==> config.mk <==
export PLATFORM = ihp-sg13g2
export DESIGN_NAME = core_debug_host_bridge
export DESIGN_NICKNAME = d
export VERILOG_FILES = /design/src/rtl/core_debug_host_bridge_pkg.sv /design/src/rtl/core_debug_host_tx_ser.sv /design/src/rtl/core_debug_host_bridge.sv
export SDC_FILE = /design/constraint.sdc
export NUM_CORES = 1
export LEC_CHECK = 0
export ABC_CLOCK_PERIOD_IN_PS = 2270
export BUFFER_PORTS_ARGS = -buffer_cell sg13g2_buf_2
export CAP_MARGIN = 20
export CORE_MARGIN = 17
export CORE_UTILIZATION = 50
export DETAILED_ROUTE_END_ITERATION = 10
export PLACE_DENSITY = 0.73
export SYNTH_ARGS = -nofsm -noshare
export SYNTH_HDL_FRONTEND = slang
export SYNTH_HIERARCHICAL = 1
export SYNTH_SLANG_ARGS = --single-unit
==> constraint.sdc <==
create_clock -name iCLOCK -period 2.27 [get_ports iCLOCK]
set_input_delay 0.227 -clock iCLOCK [delete_from_list [all_inputs] [get_ports iCLOCK]]
set_output_delay 0.227 -clock iCLOCK [all_outputs]
set_load 0.1 [all_outputs]
==> src/rtl/core_debug_host_bridge_pkg.sv <==
// Shared constants for the host-side debug bridge:
// frame headers, command/target codes, states, frame lengths.
package core_debug_host_bridge_pkg;

    localparam logic [3:0] CMD_HDR  = 4'hA;
    localparam logic [3:0] RESP_HDR = 4'h5;

    localparam logic [3:0] DBG_READ_REG  = 4'h0;
    localparam logic [3:0] DBG_WRITE_REG = 4'h1;
    localparam logic [3:0] DBG_GO        = 4'h8;
    localparam logic [3:0] DBG_INTGO     = 4'h9;
    localparam logic [3:0] DBG_STEP      = 4'hA;
    localparam logic [3:0] DBG_STOP      = 4'hF;

    localparam logic [7:0] REG_CPUIDR = 8'h40;

    localparam int CMD_LEN  = 6;
    localparam int RESP_LEN = 5;

    typedef enum logic [2:0] {
        ST_RX_HDR,
        ST_RX_BODY,
        ST_ISSUE,
        ST_WAIT_RESP,
        ST_TX
    } state_t;

endpackage

==> src/rtl/core_debug_host_tx_ser.sv <==
// Response frame serializer: loads {status, data} and
// shifts out five bytes under the VALID/BUSY handshake.
module core_debug_host_tx_ser
    import core_debug_host_bridge_pkg::*;
(
    input  logic        clk,
    input  logic        rst,
    input  logic        load,
    input  logic [39:0] frame,
    input  logic        busy,
    output logic        valid,
    output logic [7:0]  data,
    output logic        last
);

    localparam logic [2:0] LAST_IDX = 3'(RESP_LEN - 1);

    logic [39:0] shift;
    logic [2:0]  idx;

    assign data = shift[39:32];
    assign last = valid && !busy && (idx == LAST_IDX);

    // Hold the current byte until it transfers, then advance.
    always_ff @(posedge clk) begin
        if (rst) begin
            shift <= '0;
            idx   <= '0;
            valid <= 1'b0;
        end else if (load) begin
            shift <= frame;
            idx   <= '0;
            valid <= 1'b1;
        end else if (valid && !busy) begin
            if (idx == LAST_IDX) begin
                valid <= 1'b0;
                shift <= '0;
                idx   <= '0;
            end else begin
                shift <= {shift[31:0], 8'h00};
                idx   <= idx + 3'd1;
            end
        end
    end

endmodule

==> src/rtl/core_debug_host_bridge.sv <==
// Host-side debug initiator: byte stream to command frame,
// REQ/BUSY issue, response wait with timeout, response out.
module core_debug_host_bridge
    import core_debug_host_bridge_pkg::*;
#(
    parameter int P_RESP_TIMEOUT = 1024,
    parameter int P_TIMEOUT_W    = 11
) (
    input  logic        iCLOCK,
    input  logic        iRESET_SYNC,
    input  logic        iRX_VALID,
    input  logic [7:0]  iRX_DATA,
    output logic        oRX_BUSY,
    output logic        oCMD_REQ,
    input  logic        iCMD_BUSY,
    output logic [3:0]  oCMD_COMMAND,
    output logic [7:0]  oCMD_TARGET,
    output logic [31:0] oCMD_DATA,
    input  logic        iRESP_VALID,
    input  logic        iRESP_ERROR,
    input  logic [31:0] iRESP_DATA,
    output logic        oTX_VALID,
    output logic [7:0]  oTX_DATA,
    input  logic        iTX_BUSY,
    output logic        oERR_FRAME,
    output logic        oIDLE
);

    localparam logic [P_TIMEOUT_W-1:0] TO_LAST =
        P_TIMEOUT_W'(P_RESP_TIMEOUT - 1);
    localparam logic [P_TIMEOUT_W-1:0] TO_MAX = '1;
    localparam logic [2:0] RX_LAST = 3'(CMD_LEN - 1);

    state_t                 state;
    logic [2:0]             idx;
    logic [P_TIMEOUT_W-1:0] tmo_cnt;
    logic [3:0]             cmd;
    logic [7:0]             target;
    logic [31:0]            data;
    logic                   rx_busy;
    logic                   cmd_req;
    logic                   err_frame;
    logic                   idle;

    logic        rx_accept;
    logic        cmd_accept;
    logic        tx_load;
    logic [39:0] tx_frame;
    logic        tx_last;

    assign rx_accept  = iRX_VALID && !rx_busy;
    assign cmd_accept = cmd_req && !iCMD_BUSY;

    assign oRX_BUSY     = rx_busy;
    assign oCMD_REQ     = cmd_req;
    assign oCMD_COMMAND = cmd;
    assign oCMD_TARGET  = target;
    assign oCMD_DATA    = data;
    assign oERR_FRAME   = err_frame;
    assign oIDLE        = idle;

    // Response capture: a real response beats a same-cycle timeout.
    always_comb begin
        tx_load  = 1'b0;
        tx_frame = '0;
        if (state == ST_WAIT_RESP) begin
            if (iRESP_VALID) begin
                tx_load  = 1'b1;
                tx_frame = {RESP_HDR, 2'b00, 1'b0, iRESP_ERROR,
                            iRESP_DATA};
            end else if (tmo_cnt == TO_LAST) begin
                tx_load  = 1'b1;
                tx_frame = {RESP_HDR, 2'b00, 1'b1, 1'b0, 32'h0};
            end
        end
    end

    // Main sequencer with registered handshake/status outputs.
    always_ff @(posedge iCLOCK) begin
        if (iRESET_SYNC) begin
            state     <= ST_RX_HDR;
            idx       <= '0;
            tmo_cnt   <= '0;
            cmd       <= '0;
            target    <= '0;
            data      <= '0;
            rx_busy   <= 1'b0;
            cmd_req   <= 1'b0;
            err_frame <= 1'b0;
            idle      <= 1'b1;
        end else begin
            err_frame <= 1'b0;
            unique case (state)
                ST_RX_HDR: begin
                    if (rx_accept) begin
                        if (iRX_DATA[7:4] == CMD_HDR) begin
                            cmd   <= iRX_DATA[3:0];
                            idx   <= 3'd1;
                            idle  <= 1'b0;
                            state <= ST_RX_BODY;
                        end else begin
                            err_frame <= 1'b1;
                        end
                    end
                end
                ST_RX_BODY: begin
                    if (rx_accept) begin
                        if (idx == 3'd1) begin
                            target <= iRX_DATA;
                        end else begin
                            data <= {data[23:0], iRX_DATA};
                        end
                        if (idx == RX_LAST) begin
                            idx     <= '0;
                            rx_busy <= 1'b1;
                            cmd_req <= 1'b1;
                            state   <= ST_ISSUE;
                        end else begin
                            idx <= idx + 3'd1;
                        end
                    end
                end
                ST_ISSUE: begin
                    if (cmd_accept) begin
                        cmd_req <= 1'b0;
                        tmo_cnt <= '0;
                        state   <= ST_WAIT_RESP;
                    end
                end
                ST_WAIT_RESP: begin
                    if (tx_load) begin
                        state <= ST_TX;
                    end else if (tmo_cnt != TO_MAX) begin
                        tmo_cnt <= tmo_cnt + 1'b1;
                    end
                end
                ST_TX: begin
                    if (tx_last) begin
                        rx_busy <= 1'b0;
                        idle    <= 1'b1;
                        state   <= ST_RX_HDR;
                    end
                end
                default: state <= ST_RX_HDR;
            endcase
        end
    end

    core_debug_host_tx_ser u_tx_ser (
        .clk   (iCLOCK),
        .rst   (iRESET_SYNC),
        .load  (tx_load),
        .frame (tx_frame),
        .busy  (iTX_BUSY),
        .valid (oTX_VALID),
        .data  (oTX_DATA),
        .last  (tx_last)
    );

endmodule

==> flow_metrics.tcl, run 1 <==
set metrics [dict create \
    grt_pass1_wl_mm 30.8 \
    wl_mm 19.2 \
    worst_clock_skew_ns 0.00397 \
    slowest_delay_ns 0.25 \
    avgSynthCellArea_um2 16.5 \
    crit_path_max_fanout 8 \
    slew_headroom 0.839 \
    fin_crit_sh 0.783 \
    area_growth_pct 21.0 \
    cts_sinks 109 \
    drv_slew 0 \
    pin_count 104 \
    synth_top_flop_cell "dfrbpq_1" \
    status "complete, but fails checks" \
    ys_ff_latch 109 \
    cts_setup_buffers 0 \
    finalSetupViolations 0 \
    crit_start "tmo_cnt[0]$_SDFFE_PP0P_" \
    fin_nets 925 \
    netSwitchingFraction 0.184 \
    timing.fmax_mhz 562 \
    crit_end "u_tx_ser/shift[0]$_SDFFE_PP0P_" \
    dp_cells 859 \
    dieArea_um2 31900 \
    cp_cell_sequence "nand4_1 -> or4_1 -> a21o_1 -> inv_2 -> buf_1 -> buf_1 -> buf_1 -> nor2b_1 -> a22oi_1 -> nor2_1" \
    yosysWarnings 4 \
    hold_buffers 0 \
    p_switching_w 0.000872 \
    hp-class "in -> reg" \
    fin_cells 879 \
    power_frac_comb 0.095 \
    cts_root_buf "buf_8" \
    dpl.hpwl_mm 15.2 \
    powerDensity_nw_per_um2 375 \
    rr_endpoint "u_tx_ser/shift[0]$_SDFFE_PP0P_" \
    io_buffers 103 \
    syn-cell-area_um2 10400 \
    crit_top_cell "buf_1" \
    reg2reg_slack_ns 0.49 \
    cap_violations 0 \
    clkTransAtPathRegs_ns 0.03 \
    n_antenna_cell 0 \
    num_rows 37 \
    synth_seq_area_share 0.512 \
    floorplan.initialDensity 0.518 \
    rsz0062_at_grt "false" \
    drv_fanout 1 \
    viasPerCell 5.50 \
    synth_area_leader_cell "dfrbpq_1" \
    gr-total-overflow 0 \
    yosysMostFrequentCell "dfrbpq_1" \
    violations "max-fanout violations" \
    nWellTaps 0 \
    cp_slowest_cell "dfrbpq_1" \
    die_w_um 179 \
    internal_power_w 0.00386 \
    reg2reg_depth 10 \
    cts.repair.resized 0 \
    core_area_um2 20100 \
    clk_latency_ns 0.30 \
    critPathKind "reg -> reg" \
    grt_usage 0.0825 \
    ys_top_cells_by_area "dfrbpq_1, a21oi_1, nand2_1, a22oi_1, and2_1" \
    leakagePower_nw 526 \
    required_ns 2.44 \
    routedWlPerCell_um 21.9 \
    cp-start-kind "flip-flop" \
    grt_antenna_before_repair 0 \
    vdd_ir_drop_max_mv 17.2 \
    clockBufferDepth 2 \
    first_pass_iters 5 \
    synth.distinct_cells 37 \
    cts_tree "done" \
    cp.arrival_ns 1.95 \
    drive_above_1_share 0.143 \
    clkPwrFrac 0.336 \
    tightest_slew_ns 0.404 \
    drtIter0Drc 223 \
    grt_pass1_vias 4973 \
    cts_buffers 17 \
    dieHeight_um 179 \
    synth_top_cell_area_share 0.512 \
    netlist_top_cells_count "dfrbpq_1, a21oi_1, nand2_1" \
    postSynthCellCount 634 \
    fillers 1077 \
    hold_violations 0 \
    r2r-start "tmo_cnt[0]$_SDFFE_PP0P_" \
    timing.setup.tns_ns 0 \
    p_seq_frac 0.570 \
    grt_max_degree 17 \
    place_congestion 0.485 \
    final_antenna_net_count 0 \
    h-tree-depth 4 \
    dr_total_vias 4837 \
    hold_slack_ns 0.118 \
    drc 0 \
    fin_crit_ns 1.78 \
    crit_path_end_kind "flip-flop" \
]
-- cell families (layout without fill, tap and decap cells) --
kind of cell | Yosys count | after routing | synth area share
simple gates | 293 | 293 | 0.244
compound gates | 145 | 145 | 0.135
flops | 109 | 109 | 0.512
buf+inv | 70 | 205 | 0.0840
mux | 12 | 12 | 0.0209
other cells | 3 | 113 | 0.00209
xor+xnor | 2 | 2 | 0.00278
-- area by class of cell --
cell class,count,area [µm²],area share
Tie cell,113,820,0.0649
Inverter,12,67.1,0.00531
Sequential cell,109,5340,0.423
Clock buffer,17,749,0.0593
Multi-Input combinational cell,452,4200,0.333
Clock inverter,3,16.3,0.00129
Timing Repair Buffer,173,1440,0.114
-- registers in the layout, summed over array words and instances, names as in the netlist --
| register | cells |
|---|---|
| u_tx_ser/shift | 40 |
| oCMD_DATA | 32 |
| tmo_cnt | 11 |
| oCMD_TARGET | 8 |
| oCMD_COMMAND | 4 |
| idx | 3 |
| state | 3 |
| u_tx_ser/idx | 3 |
| oCMD_REQ | 1 |
| oERR_FRAME | 1 |
| oIDLE | 1 |
| oRX_BUSY | 1 |
| u_tx_ser/valid | 1 |
-- worst min path at each step --
stage                                   from                   endpoint  slack (ns)  depth (start not counted)
global placement     tmo_cnt[6]$_SDFFE_PP0P_    tmo_cnt[6]$_SDFFE_PP0P_        0.28                          1
finish                           iRX_DATA[3]  oCMD_DATA[3]$_SDFFE_PP0P_        0.12                          3
global route                     iRX_DATA[3]  oCMD_DATA[3]$_SDFFE_PP0P_        0.10                          3
CTS                              iRX_DATA[3]  oCMD_DATA[3]$_SDFFE_PP0P_         0.1                          3
detailed placement  tmo_cnt[10]$_SDFFE_PP0P_   tmo_cnt[10]$_SDFFE_PP0P_        0.28                          2
floorplan           tmo_cnt[10]$_SDFFE_PP0P_   tmo_cnt[10]$_SDFFE_PP0P_        0.26                          2
-- power groups by stage --
| stage | sequential, W | combinational, W | clock (W) |
|---|---|---|---|
| global placement | 0.00272 | 0.000433 | 0 |
| global route | 0.00270 | 0.000492 | 0.00169 |
| CTS | 0.00270 | 0.000445 | 0.00162 |
| floorplan | 0.00280 | 0.000291 | 0 |
| detailed placement | 0.00272 | 0.000443 | 0 |
| finish | 0.00270 | 0.000449 | 0.00159 |
-- placed cells by master (no fill, tap or decap), drive strengths merged --
master and instances:
nand2b 14, and3 1, nor2b 46, nand3b 5, xnor2 2, o21ai 15, nand3 43, and2 49
or2 2, a21o 1, or4 2, nand4 5, inv 15, dfrbpq 109, nor3 10, or3 2
a22oi 43, tiehi 109, buf 190, nor2 32, and4 3, mux2 12, a221oi 2, nand2 79
tielo 4, a21oi 84
-- stage by stage --
| stage | total power [W] | worst slack, ns | area [µm²] | util |
|---|---|---|---|---|
| finish | 0.00473 | 0.492 | 12600 | 0.627 |
| global route | 0.00488 | 0.375 | 12600 | 0.627 |
| CTS | 0.00476 | 0.527 | 12600 | 0.627 |
| detailed placement | 0.00316 | 0.549 | 11900 | 0.589 |
| global placement | 0.00315 | 0.610 | 11900 | 0.589 |
| floorplan | 0.00309 | 0.814 | 11200 | - |
-- layer usage --
metal,GRT usage,wire length (µm),share of wire
Metal3,0.128,8220,0.43
Metal5,0,0,0
Metal4,0,297,0.015
Metal2,0.211,10700,0.56
-- critical path: cells and delay by family, from the launching register on --
kind                   cells  cell delay [ns]
AOI/OAI and AO/OA          2             0.24
DFF                        1             0.25
buffers and inverters      4             0.59
and+or+nand+nor            4             0.59
(Power assumes the default switching activity.)
==> inputs of run 2 (changes only) <==
--- a/config.mk
+++ b/config.mk
@@ -5,7 +5,8 @@
 export SDC_FILE = /design/constraint.sdc
 export NUM_CORES = 1
 export LEC_CHECK = 0
-export ABC_CLOCK_PERIOD_IN_PS = 2270
+export ABC_AREA = 1
+export ABC_CLOCK_PERIOD_IN_PS = 1700
 export BUFFER_PORTS_ARGS = -buffer_cell sg13g2_buf_2
 export CAP_MARGIN = 20
 export CORE_MARGIN = 17
==> constraint.sdc (replaced) <==
create_clock -name iCLOCK -period 1.7 [get_ports iCLOCK]
set_input_delay 0.17 -clock iCLOCK [delete_from_list [all_inputs] [get_ports iCLOCK]]
set_output_delay 0.17 -clock iCLOCK [all_outputs]
set_load 0.1 [all_outputs]
==> flow_metrics.tcl, run 2 <==
set metrics [dict create \
    status "complete, but fails checks" \
    violations "max-fanout violations" \
    powerDensity_nw_per_um2 570 \
    nWellTaps 0 \
    crit_path_end_kind "flip-flop" \
    critPathKind "reg -> reg" \
    design_area_um2 13300 \
    dieArea_um2 32300 \
    wl_mm 19.1 \
    cp_slowest_cell "nand4_1" \
    synth.distinct_cells 31 \
    first_pass_iters 4 \
    slew_headroom 0.902 \
    dpl-instance-area_um2 12300 \
    fin_nets 1036 \
    die_w_um 180 \
    io_buffers 103 \
    rsz0062_at_grt "true" \
    place_congestion 0.510 \
    synth_area_leader_cell "dfrbpq_1" \
    setup_ws_ns 0.0992 \
    r2r-start "tmo_cnt[0]$_SDFFE_PP0P_" \
    dr_total_vias 4922 \
    dieHeight_um 180 \
    top_register "u_tx_ser/shift" \
    pin_count 104 \
    cp-start-kind "flip-flop" \
    netlist_top_cells_count "nand2_1, dfrbpq_1, inv_1" \
    fin_crit_ns 1.60 \
    num_rows 38 \
    hold_buffers 0 \
    slowest_delay_ns 0.22 \
    drv_slew 0 \
    crit_buf_inv 2 \
    grt_pass1_vias 5183 \
    viasPerCell 4.97 \
    avgSynthCellArea_um2 14.5 \
    n_antenna_cell 0 \
    final_antenna_net_count 0 \
    crit_top_cell "nand2_2" \
    pre_cts_ws_ns 0.0506 \
    finalSetupViolations 0 \
    drv_fanout 1 \
    required_ns 1.88 \
    hold_violations 0 \
    syn-cell-area_um2 10600 \
    drc 0 \
    path_delay_family "simple AND/OR/NAND/NOR gates" \
    routedWlPerCell_um 19.3 \
    final_common_cell "nand2_1" \
    fin_total_pwr_w 0.00756 \
    cts_tree "done" \
    cts_sinks 109 \
    hold_depth 2 \
    clkTransAtPathRegs_ns 0.03 \
    reg2reg_depth 12 \
    floorplan.initialDensity 0.509 \
    h-tree-depth 4 \
    ys_ff_latch 109 \
    hp-class "in -> reg" \
    grt_antenna_before_repair 0 \
    dpl.hpwl_mm 15.2 \
    clockBufferDepth 2 \
    cts_buffers 17 \
    crit_path_max_fanout 7 \
    largest_reg_flops 40 \
    cp.arrival_ns 1.78 \
    yosysWarnings 4 \
    fin_crit_sh 0.942 \
    grt_usage 0.0803 \
    cp_cell_sequence "nand2_2 -> nor3_2 -> nand4_1 -> nor3_2 -> nand3_1 -> nand2_2 -> inv_8 -> nand2_2 -> buf_4 -> nor2_2 -> nor2_1 -> nor2b_1" \
    synth_top_cell_area_share 0.504 \
    core_area_um2 20800 \
    area_growth_pct 25.2 \
    final_cell_mix "nand2_1, buf_2, tiehi, dfrbpq_1, inv_1" \
    tightest_slew_ns 0.246 \
    reg2reg_slack_ns 0.1 \
    hold_start "iRESET_SYNC" \
    crit_start "tmo_cnt[0]$_SDFFE_PP0P_" \
    cap_violations 0 \
    leakagePower_nw 535 \
    rr_endpoint "u_tx_ser/shift[26]$_SDFFE_PP0P_" \
    grt_max_degree 17 \
    synth_seq_area_share 0.504 \
    ys_top_cells_by_area "dfrbpq_1, nand2_1, nor2b_1, a21oi_1, nor2_1" \
    hold_slack_ns 0.0541 \
    postSynthCellCount 729 \
    drtIter0Drc 149 \
    clk_latency_ns 0.29 \
    synth_top_flop_cell "dfrbpq_1" \
    worst_clock_skew_ns 0.00361 \
    gr-total-overflow 0 \
    grt_pass1_wl_mm 30.2 \
    timing.setup.tns_ns 0 \
    min_to "u_tx_ser/shift[1]$_SDFFE_PP0P_" \
    cts_root_buf "buf_8" \
    vdd_ir_drop_max_mv 19.6 \
    timing.fmax_mhz 625 \
    yosysMostFrequentCell "nand2_1" \
    drive_above_1_share 0.194 \
]
==> run 2: cell count changes after synthesis, sizes merged, moves of 5 or more <==
cell    previous run  this run
mux2              12         0
and2              49         1
o21ai             15        57
nand2             79       122
nor2b             46        70
inv               12        77
nor2              32       106
nand3b             5         0
nand3             43        36
buf               54        49
nand2b            14         5
a22oi             43         9
a21oi             84        64
==> run 2: worst max-delay path by stage <==
| stage | end | slack (ns) | cells after the start |
|---|---|---|---|
| after floorplan | state[0]$_SDFFE_PP0P_ | 0.14 | 13 |
| after global placement | u_tx_ser/shift[14]$_SDFFE_PP0P_ | 0.12 | 12 |
| after detailed placement | u_tx_ser/shift[13]$_SDFFE_PP0P_ | 0.05 | 12 |
| after CTS | u_tx_ser/shift[13]$_SDFFE_PP0P_ | 0.02 | 12 |
| after global routing | u_tx_ser/shift[26]$_SDFFE_PP0P_ | -0.02 | 12 |
| final | u_tx_ser/shift[26]$_SDFFE_PP0P_ | 0.1 | 12 |
==> run 2: what timing repair did <==
| action | CTS | global route |
|---|---|---|
| setup buffers | 0 | 6 |
| gates resized for setup | 0 | 26 |
| endpoints found under the hold margin | 0 | 0 |
| endpoints found under the setup margin | 0 | 43 |
==> run 2: power by group <==
group          switching (W)  internal (W)
registers           0.000103       0.00381
logic                0.00113      0.000393
clock network       0.000712       0.00141
total                0.00194       0.00561
==> run 2: per-stage QoR <==
stage,utilization,std cells
after global routing,0.637,990
after floorplan,-,839
after detailed placement,0.593,964
after global placement,0.593,964
final,0.637,990
after CTS,0.629,984
==> run 2: area by class of cell <==
cell class / count / area, µm²
clock inverters: 3 / 16.3
inverters: 77 / 439
fillers: 1139 / 7560
clock buffers: 17 / 749
repair buffers: 180 / 1620
tie cells: 113 / 820
flip-flops and latches: 109 / 5340
multi-input cells: 491 / 4280
==> run 2: per-layer routing <==
layer | track usage | up-vias | routed length (µm)
Metal4 | 0.000282 | 0 | 322
Metal5 | 0 | - | 0
Metal2 | 0.204 | 2073 | 10600
Metal3 | 0.126 | 56 | 8230
Metal1 | - | 2793 | -
==> run 2: worst reg2reg max path: stages (launching register included) <==
cell      delay, ns
dfrbpq_2       0.19
nand2_2        0.07
nor3_2         0.14
nand4_1        0.22
nor3_2         0.13
nand3_1        0.14
nand2_2        0.14
inv_8          0.05
nand2_2        0.09
buf_4          0.16
nor2_2         0.04
nor2_1         0.08
nor2b_1        0.04
==> run 2: logic make-up after synthesis <==
family / count (synthesis) / share of synthesized area
and+or+nand+nor: 359 / 0.286
AOI/OAI and AO/OA: 131 / 0.115
buffers and inverters: 126 / 0.0926
DFF: 109 / 0.504
other: 3 / 0.00205
xor gates and xnor gates: 1 / 0.00137
==> inputs of run 3 (changes only) <==
--- a/config.mk
+++ b/config.mk
@@ -11,6 +11,7 @@
 export CAP_MARGIN = 20
 export CORE_MARGIN = 17
 export CORE_UTILIZATION = 50
+export CTS_BUF_LIST = sg13g2_buf_4
 export DETAILED_ROUTE_END_ITERATION = 10
 export PLACE_DENSITY = 0.73
 export SYNTH_ARGS = -nofsm -noshare
==> flow_metrics.tcl, run 3 (synthesis results as in run 2) <==
set metrics [dict create \
    hold_buffers 0 \
    die_w_um 180 \
    multi_input_area_um2 4280 \
    wl_mm 18.9 \
    cts_sinks 109 \
    dieHeight_um 180 \
    grt_usage 0.0797 \
    drtIter0Drc 206 \
    path_delay_family "simple AND/OR/NAND/NOR gates" \
    powerDensity_nw_per_um2 494 \
    crit_path_end_kind "flip-flop" \
    worst_clock_skew_ns 0.00537 \
    regArea_um2 5350 \
    rsz0062_at_grt "true" \
    fillers 1183 \
    cts_tree "done" \
    gr-total-overflow 0 \
    hp-class "in -> reg" \
    fin_cells 988 \
    violations "max-fanout violations" \
    pin_count 104 \
    cts_buffers 17 \
    finalSetupViolations 0 \
    final_cell_mix "nand2_1, buf_2, tiehi, dfrbpq_1, inv_1" \
    dieArea_um2 32300 \
    h-tree-depth 4 \
    first_pass_iters 4 \
    floorplan.initialDensity 0.509 \
    fin_crit_sh 0.957 \
    setup_ws_ns 0.0736 \
    crit_start "tmo_cnt[0]$_SDFFE_PP0P_" \
    final_common_cell "nand2_1" \
    clkTransAtPathRegs_ns 0.05 \
    dp_cells 964 \
    cp.arrival_ns 1.80 \
    routedWlPerCell_um 19.1 \
    largest_reg_flops 40 \
    pre_cts_ws_ns 0.0506 \
    slew_headroom 0.900 \
    fin_nets 1034 \
    grt_antenna_before_repair 0 \
    area_growth_pct 20.3 \
    hold_violations 0 \
    crit_path_max_fanout 7 \
    crit_top_cell "nand2_2" \
    nWellTaps 0 \
    dr_total_vias 4897 \
    required_ns 1.88 \
    num_rows 38 \
    dpl.hpwl_mm 15.2 \
    r2r-start "tmo_cnt[0]$_SDFFE_PP0P_" \
    critPathKind "reg -> reg" \
    leakagePower_nw 552 \
    io_buffers 103 \
    crit_buf_inv 2 \
    place_congestion 0.510 \
    drive_above_1_share 0.196 \
    core_area_um2 20800 \
    cts_root_buf "buf_4" \
    top_register "u_tx_ser/shift" \
    final_antenna_net_count 0 \
    cp_slowest_cell "nand4_1" \
    cp-start-kind "flip-flop" \
    drv_fanout 1 \
    viasPerCell 4.96 \
    clockBufferDepth 2 \
    drc 0 \
    grt_pass1_wl_mm 29.9 \
    vdd_ir_drop_max_mv 4.75 \
    grt_pass1_vias 5155 \
    slowest_delay_ns 0.22 \
    cp_cell_sequence "nand2_2 -> nor3_2 -> nand4_1 -> nor3_2 -> nand3_1 -> nand2_2 -> inv_8 -> nand2_2 -> buf_4 -> nor2_1 -> nor2_1 -> nor2b_1" \
    tightest_slew_ns 0.251 \
    grt_max_degree 17 \
    cap_violations 0 \
    status "complete, but fails checks" \
    timing.fmax_mhz 615 \
    hold_start "iRESET_SYNC" \
    drv_slew 0 \
    clk_latency_ns 0.29 \
    fin_crit_ns 1.63 \
    n_antenna_cell 0 \
]
run 3: worst reg2reg max path, stage by stage (launching register included):
cell and delay [ns]:
dfrbpq_2 0.20, nand2_2 0.07, nor3_2 0.14, nand4_1 0.22
nor3_2 0.13, nand3_1 0.13, nand2_2 0.14, inv_8 0.05
nand2_2 0.09, buf_4 0.15, nor2_1 0.04, nor2_1 0.09
nor2b_1 0.06
run 3: worst paths after layout:
| check | end | slack [ns] | cells past startpoint |
|---|---|---|---|
| setup reg to reg | u_tx_ser/shift[22]$_SDFFE_PP0P_ | 0.07 | 12 |
| hold / removal | u_tx_ser/shift[1]$_SDFFE_PP0P_ | 0.05 | 2 |
| hold reg to reg | oCMD_DATA[24]$_SDFFE_PP0P_ | 0.29 | 2 |
| setup / recovery | u_tx_ser/shift[22]$_SDFFE_PP0P_ | 0.07 | 12 |
run 3: cell type report:
type | instances | area share
repair buffers | 178 | 0.126
clock inverters | 3 | 0.00128
multi-input cells | 491 | 0.336
tie cells | 113 | 0.0643
flip-flops and latches | 109 | 0.419
clock buffers | 17 | 0.0193
inverters | 77 | 0.0343
run 3: power breakdown:
part / internal (W) / switching (W)
clock network: 0.000372 / 0.000527
logic: 0.000390 / 0.00112
registers: 0.00379 / 0.000103
total: 0.00455 / 0.00175
run 3: metrics by stage:
step                power, W  instance area [µm²]   util  TNS (ns)  hold slack (ns)
detailed placement   0.00544                12300  0.593         0            0.277
finish               0.00630                12800  0.612         0           0.0460
global route         0.00656                12800  0.612   -0.0892           0.0213
CTS                  0.00633                12600  0.605         0           0.0267
floorplan            0.00511                11400      -         0            0.255
global placement     0.00543                12300  0.593         0            0.276
run 3: routing by layer:
metal | wire length [µm] | GRT usage | share of wire
Metal2 | 10400 | 0.202 | 0.55
Metal3 | 8180 | 0.125 | 0.43
Metal4 | 272 | 0 | 0.014
Metal5 | 0 | 0 | 0
run 3: repair_timing:
| item | CTS | global route |
|---|---|---|
| endpoints found under the setup margin | 0 | 43 |
| resized for setup | 0 | 28 |
| setup buffers | 0 | 4 |
| hold endpoints to repair | 0 | 0 |
